`src/rtl/bdi_comp_scheduler.sv`:
```
// Round-robin two-requester sequencer feeding the BDI compressor and holding its result.
// Optional counters on out handshakes and raw-encoded lines are enabled by BDI_SCHED_STATS_EN.
module bdi_comp_scheduler #(
    parameter int LINE_W   = 256,
    parameter int TAG_W    = 16,
    parameter int COMP_LAT = 2
) (
    input  logic              clock,
    input  logic              reset_n,
    input  logic              r0_valid,
    output logic              r0_ready,
    input  logic [LINE_W-1:0] r0_line,
    input  logic [TAG_W-1:0]  r0_tag,
    input  logic              r1_valid,
    output logic              r1_ready,
    input  logic [LINE_W-1:0] r1_line,
    input  logic [TAG_W-1:0]  r1_tag,
    output logic              cmp_start,
    output logic [LINE_W-1:0] cmp_line,
    input  logic [LINE_W-1:0] cmp_data,
    input  logic [3:0]        cmp_enc,
    output logic              out_valid,
    input  logic              out_ready,
    output logic [LINE_W-1:0] out_data,
    output logic [3:0]        out_enc,
    output logic              out_src,
    output logic [TAG_W-1:0]  out_tag,
    output logic              busy
`ifdef BDI_SCHED_STATS_EN
    ,
    output logic [15:0]       stat_lines,
    output logic [15:0]       stat_raw
`endif
);

    typedef enum logic [1:0] {
        S_IDLE  = 2'd0,
        S_ISSUE = 2'd1,
        S_WAIT  = 2'd2,
        S_OUT   = 2'd3
    } state_t;

    localparam logic [3:0] LAT_M1 = 4'(COMP_LAT - 1);

    state_t            r_state;
    state_t            w_next;
    logic              r_rr_ptr;
    logic [3:0]        r_cnt;
    logic [LINE_W-1:0] r_cmp_line;
    logic [LINE_W-1:0] r_out_data;
    logic [3:0]        r_out_enc;
    logic              r_out_src;
    logic [TAG_W-1:0]  r_out_tag;

    logic              w_gnt_r0;
    logic              w_gnt_r1;
    logic              w_accept;
    logic              w_out_hs;

    // A lone requester always wins; on contention the round-robin pointer decides.
    assign w_gnt_r0 = r0_valid & (~r1_valid | ~r_rr_ptr);
    assign w_gnt_r1 = r1_valid & (~r0_valid |  r_rr_ptr);
    assign w_accept = (r_state == S_IDLE) & (r0_valid | r1_valid);
    assign w_out_hs = (r_state == S_OUT) & out_ready;

    always_ff @(posedge clock or negedge reset_n) begin
        if (!reset_n) begin
            r_state <= S_IDLE;
        end else begin
            r_state <= w_next;
        end
    end

    always_comb begin
        w_next = r_state;
        case (r_state)
            S_IDLE:  if (w_accept)   w_next = S_ISSUE;
            S_ISSUE:                 w_next = S_WAIT;
            S_WAIT:  if (r_cnt == 4'd0) w_next = S_OUT;
            S_OUT:   if (out_ready)  w_next = S_IDLE;
            default:                 w_next = S_IDLE;
        endcase
    end

    always_comb begin
        r0_ready  = (r_state == S_IDLE) & w_gnt_r0;
        r1_ready  = (r_state == S_IDLE) & w_gnt_r1;
        cmp_start = (r_state == S_ISSUE);
        out_valid = (r_state == S_OUT);
        busy      = (r_state != S_IDLE);
    end

    // Request/result registers; the compressed line is sampled on the last WAIT cycle.
    always_ff @(posedge clock or negedge reset_n) begin
        if (!reset_n) begin
            r_rr_ptr   <= 1'b0;
            r_cnt      <= 4'd0;
            r_cmp_line <= '0;
            r_out_data <= '0;
            r_out_enc  <= 4'd0;
            r_out_src  <= 1'b0;
            r_out_tag  <= '0;
        end else begin
            case (r_state)
                S_IDLE: begin
                    if (w_accept) begin
                        r_cmp_line <= w_gnt_r1 ? r1_line : r0_line;
                        r_out_tag  <= w_gnt_r1 ? r1_tag  : r0_tag;
                        r_out_src  <= w_gnt_r1;
                    end
                end
                S_ISSUE: begin
                    r_cnt <= LAT_M1;
                end
                S_WAIT: begin
                    if (r_cnt == 4'd0) begin
                        r_out_data <= cmp_data;
                        r_out_enc  <= cmp_enc;
                    end else begin
                        r_cnt <= r_cnt - 4'd1;
                    end
                end
                S_OUT: begin
                    if (out_ready) begin
                        r_rr_ptr <= ~r_out_src;
                    end
                end
                default: begin
                end
            endcase
        end
    end

    assign cmp_line = r_cmp_line;
    assign out_data = r_out_data;
    assign out_enc  = r_out_enc;
    assign out_src  = r_out_src;
    assign out_tag  = r_out_tag;

`ifdef BDI_SCHED_STATS_EN
    function automatic logic [15:0] sat_inc(input logic [15:0] v);
        return (v == 16'hFFFF) ? v : v + 16'd1;
    endfunction

    logic [15:0] r_stat_lines;
    logic [15:0] r_stat_raw;

    always_ff @(posedge clock or negedge reset_n) begin
        if (!reset_n) begin
            r_stat_lines <= 16'd0;
            r_stat_raw   <= 16'd0;
        end else if (w_out_hs) begin
            r_stat_lines <= sat_inc(r_stat_lines);
            if (r_out_enc == 4'hF) begin
                r_stat_raw <= sat_inc(r_stat_raw);
            end
        end
    end

    assign stat_lines = r_stat_lines;
    assign stat_raw   = r_stat_raw;
`else
    logic w_unused_hs;
    assign w_unused_hs = w_out_hs;
`endif

endmodule

```
`config.mk`:
```
export PLATFORM = asap7
export DESIGN_NAME = bdi_comp_scheduler
export DESIGN_NICKNAME = d
export VERILOG_FILES = /design/src/rtl/bdi_comp_scheduler.sv
export SDC_FILE = /design/constraint.sdc
export NUM_CORES = 1
export LEC_CHECK = 0
export BUFFER_PORTS_ARGS = -buffer_cell BUFx4_ASAP7_75t_R
export CAP_MARGIN = 5
export CORE_AREA = 0.5 0.5 46.1 46.3
export CORNER = TC
export DETAILED_ROUTE_END_ITERATION = 10
export DIE_AREA = 0 0 46.6 46.8
export GPL_ROUTABILITY_DRIVEN = 0
export PLACE_DENSITY_LB_ADDON = 0.05
export SETUP_SLACK_MARGIN = 30.0
export SLEW_MARGIN = 5
export SYNTH_ARGS = -nofsm -noshare
export SYNTH_HDL_FRONTEND = slang
export SYNTH_SLANG_ARGS = --single-unit
export TNS_END_PERCENT = 20
```
`constraint.sdc`:
```
# times in ps, capacitances in fF
create_clock -name clock -period 270 [get_ports clock]
set_input_delay 54 -clock clock [delete_from_list [all_inputs] [get_ports clock]]
set_output_delay 54 -clock clock [all_outputs]
set_load 1 [all_outputs]
```
# [Word level (Yosys, flattened, before mapping)]
# Index checks and enable logic that the tools add are counted.
[totals] reg_bits=540 word_cells=45 out_inout_bits=538
[classes] n_eq_ne=7 n_mux=8 n_bitwise=12 addsub=1 reduce_logical=9
[ops] operator="two-way mux 256 bit" count=1
[ops] operator="two-way mux 16 bit" count=1
[ops] operator="one-hot mux 2 bit (4 select lines)" count=1
[ops] operator="one-hot mux 4 bit (2 select lines)" count=1
[ops] operator="AND reduction 2 bit" count=4
[ops] operator="two-way mux 2 bit" count=3
[ops] operator="inequality test 2 bit, second input constant" count=3
[ops] operator="AND 1 bit" count=5
[ops] operator="== test 2 bit, second input constant" count=2
[ops] operator="logical NOT 4 bit" count=1
[ops] operator="two-way mux 4 bit" count=1
[ops] operator="inverter 1 bit" count=4
[ops] operator="nonzero test 2 bit" count=2
[ops] operator="subtractor 4 x 1 -> 4 bit, second input constant" count=1
[ops] operator="bitwise OR 1 bit" count=3
[ops] operator="AND reduction 3 bit" count=1
[ops] operator="== test 2 x 1 -> 1 bit, second input constant" count=1
[ops] operator="logical NOT 2 bit" count=1
[ops] operator="inequality test 2 x 1 -> 1 bit, second input constant" count=1

# [Depth between registers and ports, before layout]
# Gate-level depths: netlist (run 1).
[depth] word_depth=4 mapped_depth=7 depth_no_buf=4

# [Worst setup path before layout (run 1)]
# Ideal clock, no wire load.
[synth_path] path_type="flip-flop to flip-flop" start="register r_rr_ptr" end="register r_cmp_line[219], in the netlist cmp_line[219]" path_buffers=4 synth_period_minus_slack_ps=255.0 required_time_ps=251.2 setup_ps=18.8 arrival_time_ps=236.2 path_slack_ps=15.0 path_stages_with_launch=8 cell_sequence="DFFASRHQNx1 AND2x2 BUFx2 BUFx3 BUFx3 BUFx3 OAI21x1 OA22x2"
[synth_between] elab_chain_len=3
[synth_rtl] element="start: declaration" line_no="47" source="logic r_rr_ptr;"
[synth_rtl] element="start signal: assignment" line_no="125" source="r_rr_ptr <= ~r_out_src;"
[synth_rtl] element="bitwise OR 1 bit" line_no="62" source="assign w_gnt_r1 = r1_valid & (~r0_valid | r_rr_ptr);"
[synth_rtl] element="AND 1 bit" line_no="62"
[synth_rtl] element="two-way mux 256 bit" line_no="107" source="r_cmp_line <= w_gnt_r1 ? r1_line : r0_line;"
[synth_rtl] element="end signal: assignment" line_no="107"
[synth_rtl] element="end: declaration" line_no="49" source="logic [LINE_W-1:0] r_cmp_line;"
# Every way passes these cells.
# A chain may end at the register's enable or synchronous reset.

# [Final worst setup path (run 1)]
[layout_path] start="register r_state[0]" end="register r_out_data[75], in the netlist out_data[75]"
[layout_between] elab_chain_len=2
[layout_rtl] element="start: declaration" line_no="45" source="state_t r_state;"
[layout_rtl] element="start signal: assignment" line_no="70" source="r_state <= w_next;"
[layout_rtl] element="== test 2 bit" line_no="104" source="case (r_state)"
[layout_rtl] element="AND reduction 2 bit (no line)"
[layout_rtl] element="end signal: assignment" line_no="117" source="r_out_data <= cmp_data;"
[layout_rtl] element="end: declaration" line_no="50" source="logic [LINE_W-1:0] r_out_data;"
# Every way passes these cells.

==> results.cfg, run 1 <==
[floorplanning]
fp-row-count = 169
core_mm2 = 0.00208
pin_count = 1347
fp.dieW_um = 46.6
dieArea_mm2 = 0.00218
start_util_pct = 20.7
die_height_um = 46.8

[setup_path]
r2r-start = r_state[0]
path_class = flop to flop
max_stage_delay_ps = 66
critical_path.cell_chain = BUFx3 -> BUFx6f -> BUFx6f -> NAND3x2 -> OR4x2 -> BUFx6f -> BUFx12f -> BUFx12f -> BUFx12f -> AO21x1
cp_slowest_cell = DFFASRHQNx1
crit_arrival_ps = 399
start_kind = flop
critPathLaunch = r_state[0]
reg2regPathDepth = 10
critical_path_required_ps = 350
r2r_slack_ps = -49
critical_path.max_fanout = 8
end_kind = flop

[synth]
yosys.area.top_type = DFFASRHQNx1
synthTopCellsByCount = 542 x INVx1, 540 x DFFASRHQNx1, 274 x NAND2x1, 273 x OA21x2, 273 x OAI21x1
ys.flop_type = DFFASRHQNx1
yosysMostFrequentCell = INVx1
synthCells = 3022
syn_avg_cell_area_um2 = 0.142
synth.top_cell.area_share_pct = 47.5
syn_area_um2 = 431
synth_warnings = 1
synth-async-reset-ratio_pct = 100
ys_seq_area_share_pct = 47.5
synthTopCellsByArea = DFFASRHQNx1 48%, OA22x2 9.2%, OAI21x1 7.4%
ys_ff_latch = 540
netlist-cell-type-count = 27

[power_and_ir_drop]
total_power_mw = 16.5
leakage_nw = 594
ir_drop_uv = 7430
p_per_area_mw_per_mm2 = 23600

[placement]
dp_hpwl_mm = 15.4
io_buffers = 1346

[cts]
htree_levels = 2
cts_made_buffers = 38
ctsRootBufferMaster = BUFx16f
cts_tree = built
cts.sinks = 540
clkSlewWorstSetupHoldPaths_ps = 19
clockBufferDepth = 3
clock_latency_ps = 93

[run_status]
violations = setup timing
outcome = complete, but fails checks

[detailed_routing]
dr.pass1.iters = 4
drc_errors = 0
vias = 41676
avgViaCountPerCell = 6.84
wl_per_cell_um = 3.34
routed_wl_mm = 20.3
drt-initial-drc-count = 719
ant_nets = 0

[worst_hold_path]
hp-start = r1_line[137]
min-delay-path-class = input port to flop
hold_depth = 4

[sta]
worst_clock_skew_ps = 9.02
fmax_mhz = 3130
tightest_slew_ps = 200
finalSetupViolCount = 322
rsz0062_at_grt = true
finalSetupTns_ps = -9699
final.setup.worst_slack_ps = -49.2
hold_viol_final = 0
finalMaxSlewViolations = 0
period_share_pct = 118
finalCriticalPeriod_ps = 319
relSlewSlack_pct = 37.4

[global_route]
grt_pass1_vias = 38673
grt_max_degree = 68
grt_util_all_layers_pct = 10.8
gr-total-overflow = 0
grt_pass1_wl_mm = 27.7

[layout]
layout-drive-gt1-share_pct = 52.9
synthToLayoutAreaGrowth_pct = 62.8
final_nets = 6449
n_antenna_cell = 0

[job]
timing.max_cap.violations = 0
-- path summary, 6_finish.rpt --
check	to
worst min-delay path	cmp_line[137]
worst max-delay path	out_data[75]
worst min register to register	out_data[146]
max in group asynchronous	out_data[193]
min in group asynchronous	out_tag[1]
worst max register to register	out_data[75]
-- layout make-up --
cell class / instances / area (um2)
clock buffers: 56 / 19.4
clock inverters: 11 / 1.94
fillers: 10648 / 1380
inverters: 542 / 24.4
multi-input cells: 1639 / 176
flip-flops and latches: 540 / 205
well taps: 423 / 12.3
tie cells: 540 / 23.6
repair buffers: 2339 / 239
-- worst max-delay path: cells and delay by family (launching register included) --
kind / cells / cell delay, ps
AND/OR/NAND/NOR: 2 / 59
buffers and inverters: 7 / 148
flip-flops: 1 / 66
AO/OA/AOI/OAI: 1 / 21
-- power breakdown --
group	switching [mW]	leakage, nW	total [mW]	internal (mW)
Combinational	4.24	465	9.36	5.12
Sequential	0.346	96.6	4.52	4.18
Clock	1.02	32.5	2.64	1.62
Total	5.60	594	16.5	10.9
-- sequential cells by signal, indices dropped and copies added (netlist names) --
register  cells
cmp_line    256
out_data    256
out_tag      16
out_enc       4
r_cnt         4
r_state       2
out_src       1
r_rr_ptr      1
-- what timing repair did --
| action | 4_1_cts | 5_1_grt |
|---|---|---|
| setup endpoints to repair | 1072 | 1072 |
| setup buffers | 31 | 10 |
| pin swaps | 6 | 37 |
| gates cloned | 45 | 6 |
| gates resized for setup | 196 | 147 |
| endpoints found under the hold margin | 567 | 0 |
| hold buffers | 706 | 0 |
-- kinds of logic after synthesis --
kind of cell,share of synthesized area [%]
other,0.0102
AO/OA/AOI/OAI,28.5
flip-flops,47.5
AND/OR/NAND/NOR,12.2
buffers and inverters,11.7
-- cell usage in the layout (no fill, tap or decap), types with 80 or more instances in the layout --
master / n
OA22x2: 272
AO21x1: 262
NAND2x1: 273
BUFx3: 80
OA21x2: 273
BUFx6f: 138
BUFx4: 1313
OAI21x1: 273
DFFASRHQNx1: 540
BUFx2: 709
AND4x1: 261
TIEHIx1: 540
INVx1: 508
-- metrics by stage --
step / utilization [%] / instances / setup WS (ps) / area, um2 / hold slack [ps]
final: 33.8 / 6090 / -49.2 / 701 / 12.8
after detailed placement: 29.0 / 5225 / -11.8 / 602 / 55.6
after global placement: 29.0 / 5225 / -10.2 / 602 / 56.2
after global routing: 33.8 / 6090 / -63.8 / 701 / 5.24
after CTS: 33.4 / 6074 / -67.1 / 694 / 0.00297
after floorplan: - / 3561 / 27.2 / 458 / 32.8
-- per-layer routing --
layer	track usage, %	wire (um)
M7	0	0
M6	0	0
M5	4.72	1480
M4	6.15	2460
M3	19.6	8740
M2	23.2	7650
Note: power is estimated with default switching activity, not from simulation.
==> inputs of run 2 (changes only) <==
--- a/config.mk
+++ b/config.mk
@@ -9,6 +9,7 @@
 export CAP_MARGIN = 5
 export CORE_AREA = 0.5 0.5 46.1 46.3
 export CORNER = TC
+export CTS_BUF_LIST = BUFx16f_ASAP7_75t_R
 export DETAILED_ROUTE_END_ITERATION = 10
 export DIE_AREA = 0 0 46.6 46.8
 export GPL_ROUTABILITY_DRIVEN = 0
==> constraint.sdc (replaced) <==
# times in ps, capacitances in fF
create_clock -name clock -period 270 [get_ports clock]
set_input_delay 54 -clock clock [delete_from_list [all_inputs] [get_ports clock]]
set_output_delay 54 -clock clock [all_outputs]
set_load 0.5 [all_outputs]
==> results.cfg, run 2 (same netlist as run 1, synthesis figures left out) <==
[run_status]
outcome = complete, but fails checks
violations = setup timing

[sta]
tightest_slew_ps = 171
whs_ps = 15.0
finalMaxSlewViolations = 0
finalSetupViolCount = 527
hold_viol_final = 0
fmax_mhz = 3130
finalCriticalPeriod_ps = 319
relSlewSlack_pct = 46.5
rsz0062_at_grt = true
final.setup.worst_slack_ps = -49.2
worst_clock_skew_ps = 7.88
period_share_pct = 118

[cts]
ctsRootBufferMaster = BUFx16f
htree_levels = 2
clkSlewWorstSetupHoldPaths_ps = 16
cts_made_buffers = 38
clockBufferDepth = 3
cts.sinks = 540
clock_latency_ps = 86
cts_tree = built

[setup_path]
critPathCapture = out_data[147]
max_stage_delay_ps = 65
reg2regPathDepth = 10
regToRegEndpoint = out_data[147]
critical_path_required_ps = 344
start_kind = flop
end_kind = flop
crit_arrival_ps = 393
r2r_slack_ps = -49
critPathLaunch = r_state[0]
critical_path.max_fanout = 7
crit_path_frequent_cell = BUFx6f
critical_path.cell_chain = BUFx3 -> BUFx6f -> BUFx6f -> NAND3x2 -> OR4x2 -> BUFx6f -> BUFx6f -> BUFx12f -> BUFx6f -> AO21x1
path_class = flop to flop
cp_slowest_cell = DFFASRHQNx1
r2r-start = r_state[0]

[power_and_ir_drop]
ir_drop_uv = 7280
p_per_area_mw_per_mm2 = 23000
leakage_nw = 566

[detailed_routing]
routed_wl_mm = 20.4
wl_per_cell_um = 3.47
avgViaCountPerCell = 6.96
drt-initial-drc-count = 670
vias = 40896
dr.pass1.iters = 4
drc_errors = 0
ant_nets = 0

[layout]
synthToLayoutAreaGrowth_pct = 57.5
final_common_cell = BUFx4
final_cell_mix = 1,350 x BUFx4, 544 x INVx1, 540 x DFFASRHQNx1, 540 x TIEHIx1, 495 x BUFx2
n_antenna_cell = 0
final_cell_area_um2 = 678
layout-drive-gt1-share_pct = 50.4
final_core_util_pct = 32.6
final_nets = 6240

[placement]
io_buffers = 1346
placed_area_um2 = 603
dp_hpwl_mm = 15.3
pre_cts_ws_ps = -10.2

[floorplanning]
die_height_um = 46.8
pin_count = 1347
core_mm2 = 0.00208
dieArea_mm2 = 0.00218
fp-row-count = 169
fp.dieW_um = 46.6
start_util_pct = 20.7

[global_route]
grt_util_all_layers_pct = 10.7
grt_pass1_wl_mm = 27.3
grt_pass1_vias = 37477
gr-total-overflow = 0
grt_max_degree = 83

[job]
timing.max_cap.violations = 0

[worst_hold_path]
min-delay-path-class = input port to flop
hp-start = r0_line[229]
run 2: final cells by class:
cell class,instances,area (um2)
Fill cell,10565,1400
Tap cell,423,12.3
Multi-Input combinational cell,1639,176
Tie cell,540,23.6
Inverter,542,23.9
Clock inverter,27,2.17
Sequential cell,540,205
Timing Repair Buffer,2130,223
Clock buffer,39,12.5
run 2: power by group:
group | total (mW) | internal [mW] | switching [mW]
Combinational | 9.05 | 5.05 | 4.00
Sequential | 4.51 | 4.18 | 0.335
Clock | 2.02 | 1.03 | 0.994
Total | 15.6 | 10.3 | 5.33
run 2: worst min path at each step:
stage                               end  slack [ps]  cells past startpoint
final                     cmp_line[229]          15                      3
after global routing       cmp_line[27]           4                      3
after CTS                 cmp_line[180]        0.01                      3
after detailed placement  cmp_line[252]          56                      1
after global placement    cmp_line[252]          57                      1
after floorplan             cmp_line[0]          33                      0
run 2: worst max-delay path: cells and delay by family, from the launching register on:
kind	cells	cell delay (ps)
simple gates	2	64
buf+inv	7	150
compound gates	1	21
flops	1	65
run 2: what timing repair did:
item | in CTS | in global routing
gates resized for setup | 163 | 89
hold buffers | 495 | 0
pin swaps | 4 | 20
setup buffers | 31 | 16
gates cloned | 37 | 16
endpoints found under the setup margin | 1073 | 1074
hold endpoints to repair | 527 | 0
run 2: metal layers:
metal | routed length [um] | global-route usage [%] | vias to the layer above
M6 | 5 | 0 | 2
M5 | 1600 | 5.07 | 6
M1 | - | - | 14422
M7 | 0 | 0 | -
M3 | 8640 | 19.0 | 2585
M4 | 2510 | 6.13 | 897
M2 | 7650 | 23.0 | 22984
run 2: metrics by stage:
step | instances | power (mW) | setup TNS [ps]
detailed placement | 5219 | 12.6 | -411
global placement | 5219 | 12.6 | -152
finish | 5880 | 15.6 | -14774
global route | 5880 | 16.2 | -19141
floorplan | 3561 | 9.24 | 0
CTS | 5848 | 15.5 | -13176
==> inputs of run 3 (changes only) <==
--- a/config.mk
+++ b/config.mk
@@ -9,7 +9,7 @@
 export CAP_MARGIN = 5
 export CORE_AREA = 0.5 0.5 46.1 46.3
 export CORNER = TC
-export CTS_BUF_LIST = BUFx16f_ASAP7_75t_R
+export CTS_BUF_LIST = BUFx4_ASAP7_75t_R
 export DETAILED_ROUTE_END_ITERATION = 10
 export DIE_AREA = 0 0 46.6 46.8
 export GPL_ROUTABILITY_DRIVEN = 0
==> results.cfg, run 3 (same netlist as run 1, synthesis figures left out) <==
[run_status]
outcome = complete, but fails checks
violations = setup timing

[layout]
layout-drive-gt1-share_pct = 65.3
final_nets = 8253
synthToLayoutAreaGrowth_pct = 92.2
final_common_cell = BUFx2
n_antenna_cell = 0
final_cell_mix = 2,413 x BUFx2, 1,099 x BUFx4, 540 x DFFASRHQNx1, 540 x TIEHIx1, 441 x INVx1
final_core_util_pct = 39.9

[cts]
ctsRootBufferMaster = BUFx4
clkSlewWorstSetupHoldPaths_ps = 19
htree_levels = 3
cts.sinks = 540
cts_tree = built
clock_latency_ps = 129
cts_made_buffers = 110
clockBufferDepth = 3

[floorplanning]
dieArea_mm2 = 0.00218
core_mm2 = 0.00208
pin_count = 1347
fp.dieW_um = 46.6
die_height_um = 46.8
start_util_pct = 20.7
fp-row-count = 169

[worst_hold_path]
min-delay-path-class = input port to flop
hold_path_end = cmp_line[53]
hold_depth = 5
hp-start = r0_line[53]

[job]
timing.max_cap.violations = 0

[global_route]
grt_pass1_vias = 40691
grt_pass1_wl_mm = 27.6
gr-total-overflow = 0
grt_max_degree = 83
grt_util_all_layers_pct = 10.7

[setup_path]
path_class = flop to flop
end_kind = flop
regToRegEndpoint = out_data[70]
start_kind = flop
r2r_slack_ps = -102
critical_path_required_ps = 373
crit_arrival_ps = 475
reg2regPathDepth = 13
critical_path.max_fanout = 19
r2r-start = r_state[0]

[power_and_ir_drop]
total_power_mw = 16.4
ir_drop_uv = 7020
leakage_nw = 705
p_per_area_mw_per_mm2 = 19800

[placement]
pre_cts_ws_ps = -10.2
dp_hpwl_mm = 15.3
io_buffers = 1346

[detailed_routing]
ant_nets = 0
wl_per_cell_um = 2.66
avgViaCountPerCell = 6.25
drt-initial-drc-count = 723
vias = 49548
routed_wl_mm = 21.1
drc_errors = 0
dr.pass1.iters = 4

[sta]
rsz0062_at_grt = true
fmax_mhz = 2690
finalSetupViolCount = 1069
worst_clock_skew_ps = 12.5
tightest_slew_ps = 227
finalCriticalPeriod_ps = 372
relSlewSlack_pct = 29.2
period_share_pct = 138
final.setup.worst_slack_ps = -102
hold_viol_final = 0
finalMaxSlewViolations = 0
==> run 3: layer usage <==
metal / GRT usage, % / share of wire [%] / up-vias / wire [um]
M1: - / - / 18491 / -
M2: 22.6 / 37 / 27219 / 7900
M3: 19.2 / 45 / 2837 / 9430
M4: 6.26 / 11 / 995 / 2410
M5: 5.35 / 6.5 / 4 / 1380
M6: 0 / 0 / 2 / 0
M7: 0 / 0.024 / - / 5
==> run 3: through the flow <==
stage	hold slack [ps]	cells	TNS, ps	cell area, um2
floorplan	32.8	3561	0	458
global placement	56.8	5219	-152	603
detailed placement	56.4	5219	-411	603
CTS	-45.4	6531	-21970	714
global route	-14.1	7934	-51160	828
finish	8.10	7934	-31040	828
==> run 3: worst max-delay path by stage <==
stage / startpoint / to / slack, ps
final: r_state[0] / out_data[70] / -102
after CTS: r_state[0] / r0_ready / -107
after global placement: r0_valid / cmp_line[146] / -5
after floorplan: r_cnt[0] / out_data[56] / 27
after detailed placement: r_state[0] / out_data[30] / -10
after global routing: r_state[0] / out_data[73] / -115
==> run 3: cell type report <==
class,instances,area [um2]
Multi-Input combinational cell,1639,176
Tie cell,540,23.6
Sequential cell,540,205
Clock inverter,24,2.10
Fill cell,11445,1250
Inverter,542,25.3
Tap cell,423,12.3
Timing Repair Buffer,4071,368
Clock buffer,155,15.8
==> run 3: repair_timing <==
item	4_1_cts	5_1_grt
cloned	0	31
hold endpoints to repair	1053	532
setup buffers	43	49
setup endpoints to repair	1074	1074
hold buffers	1090	1323
pin swaps	49	66
gates resized for setup	557	204
==> run 3: critical path, cell delays in order, from the launching register on <==
cell	delay, ps
DFFASRHQNx1	68
BUFx3	30
BUFx6f	19
BUFx6f	15
BUFx6f	15
BUFx6f	15
BUFx6f	16
NAND3x2	12
OR4x1	32
BUFx10	31
BUFx3	20
BUFx6f	18
BUFx12f	22
AO21x1	21
==> run 3: power breakdown <==
group | leakage [nW] | switching [mW] | total, mW | internal (mW)
sequential | 96.6 | 0.383 | 4.56 | 4.17
combinational | 589 | 4.28 | 9.81 | 5.53
clock | 20.2 | 1.01 | 2.04 | 1.04
total | 705 | 5.67 | 16.4 | 10.7
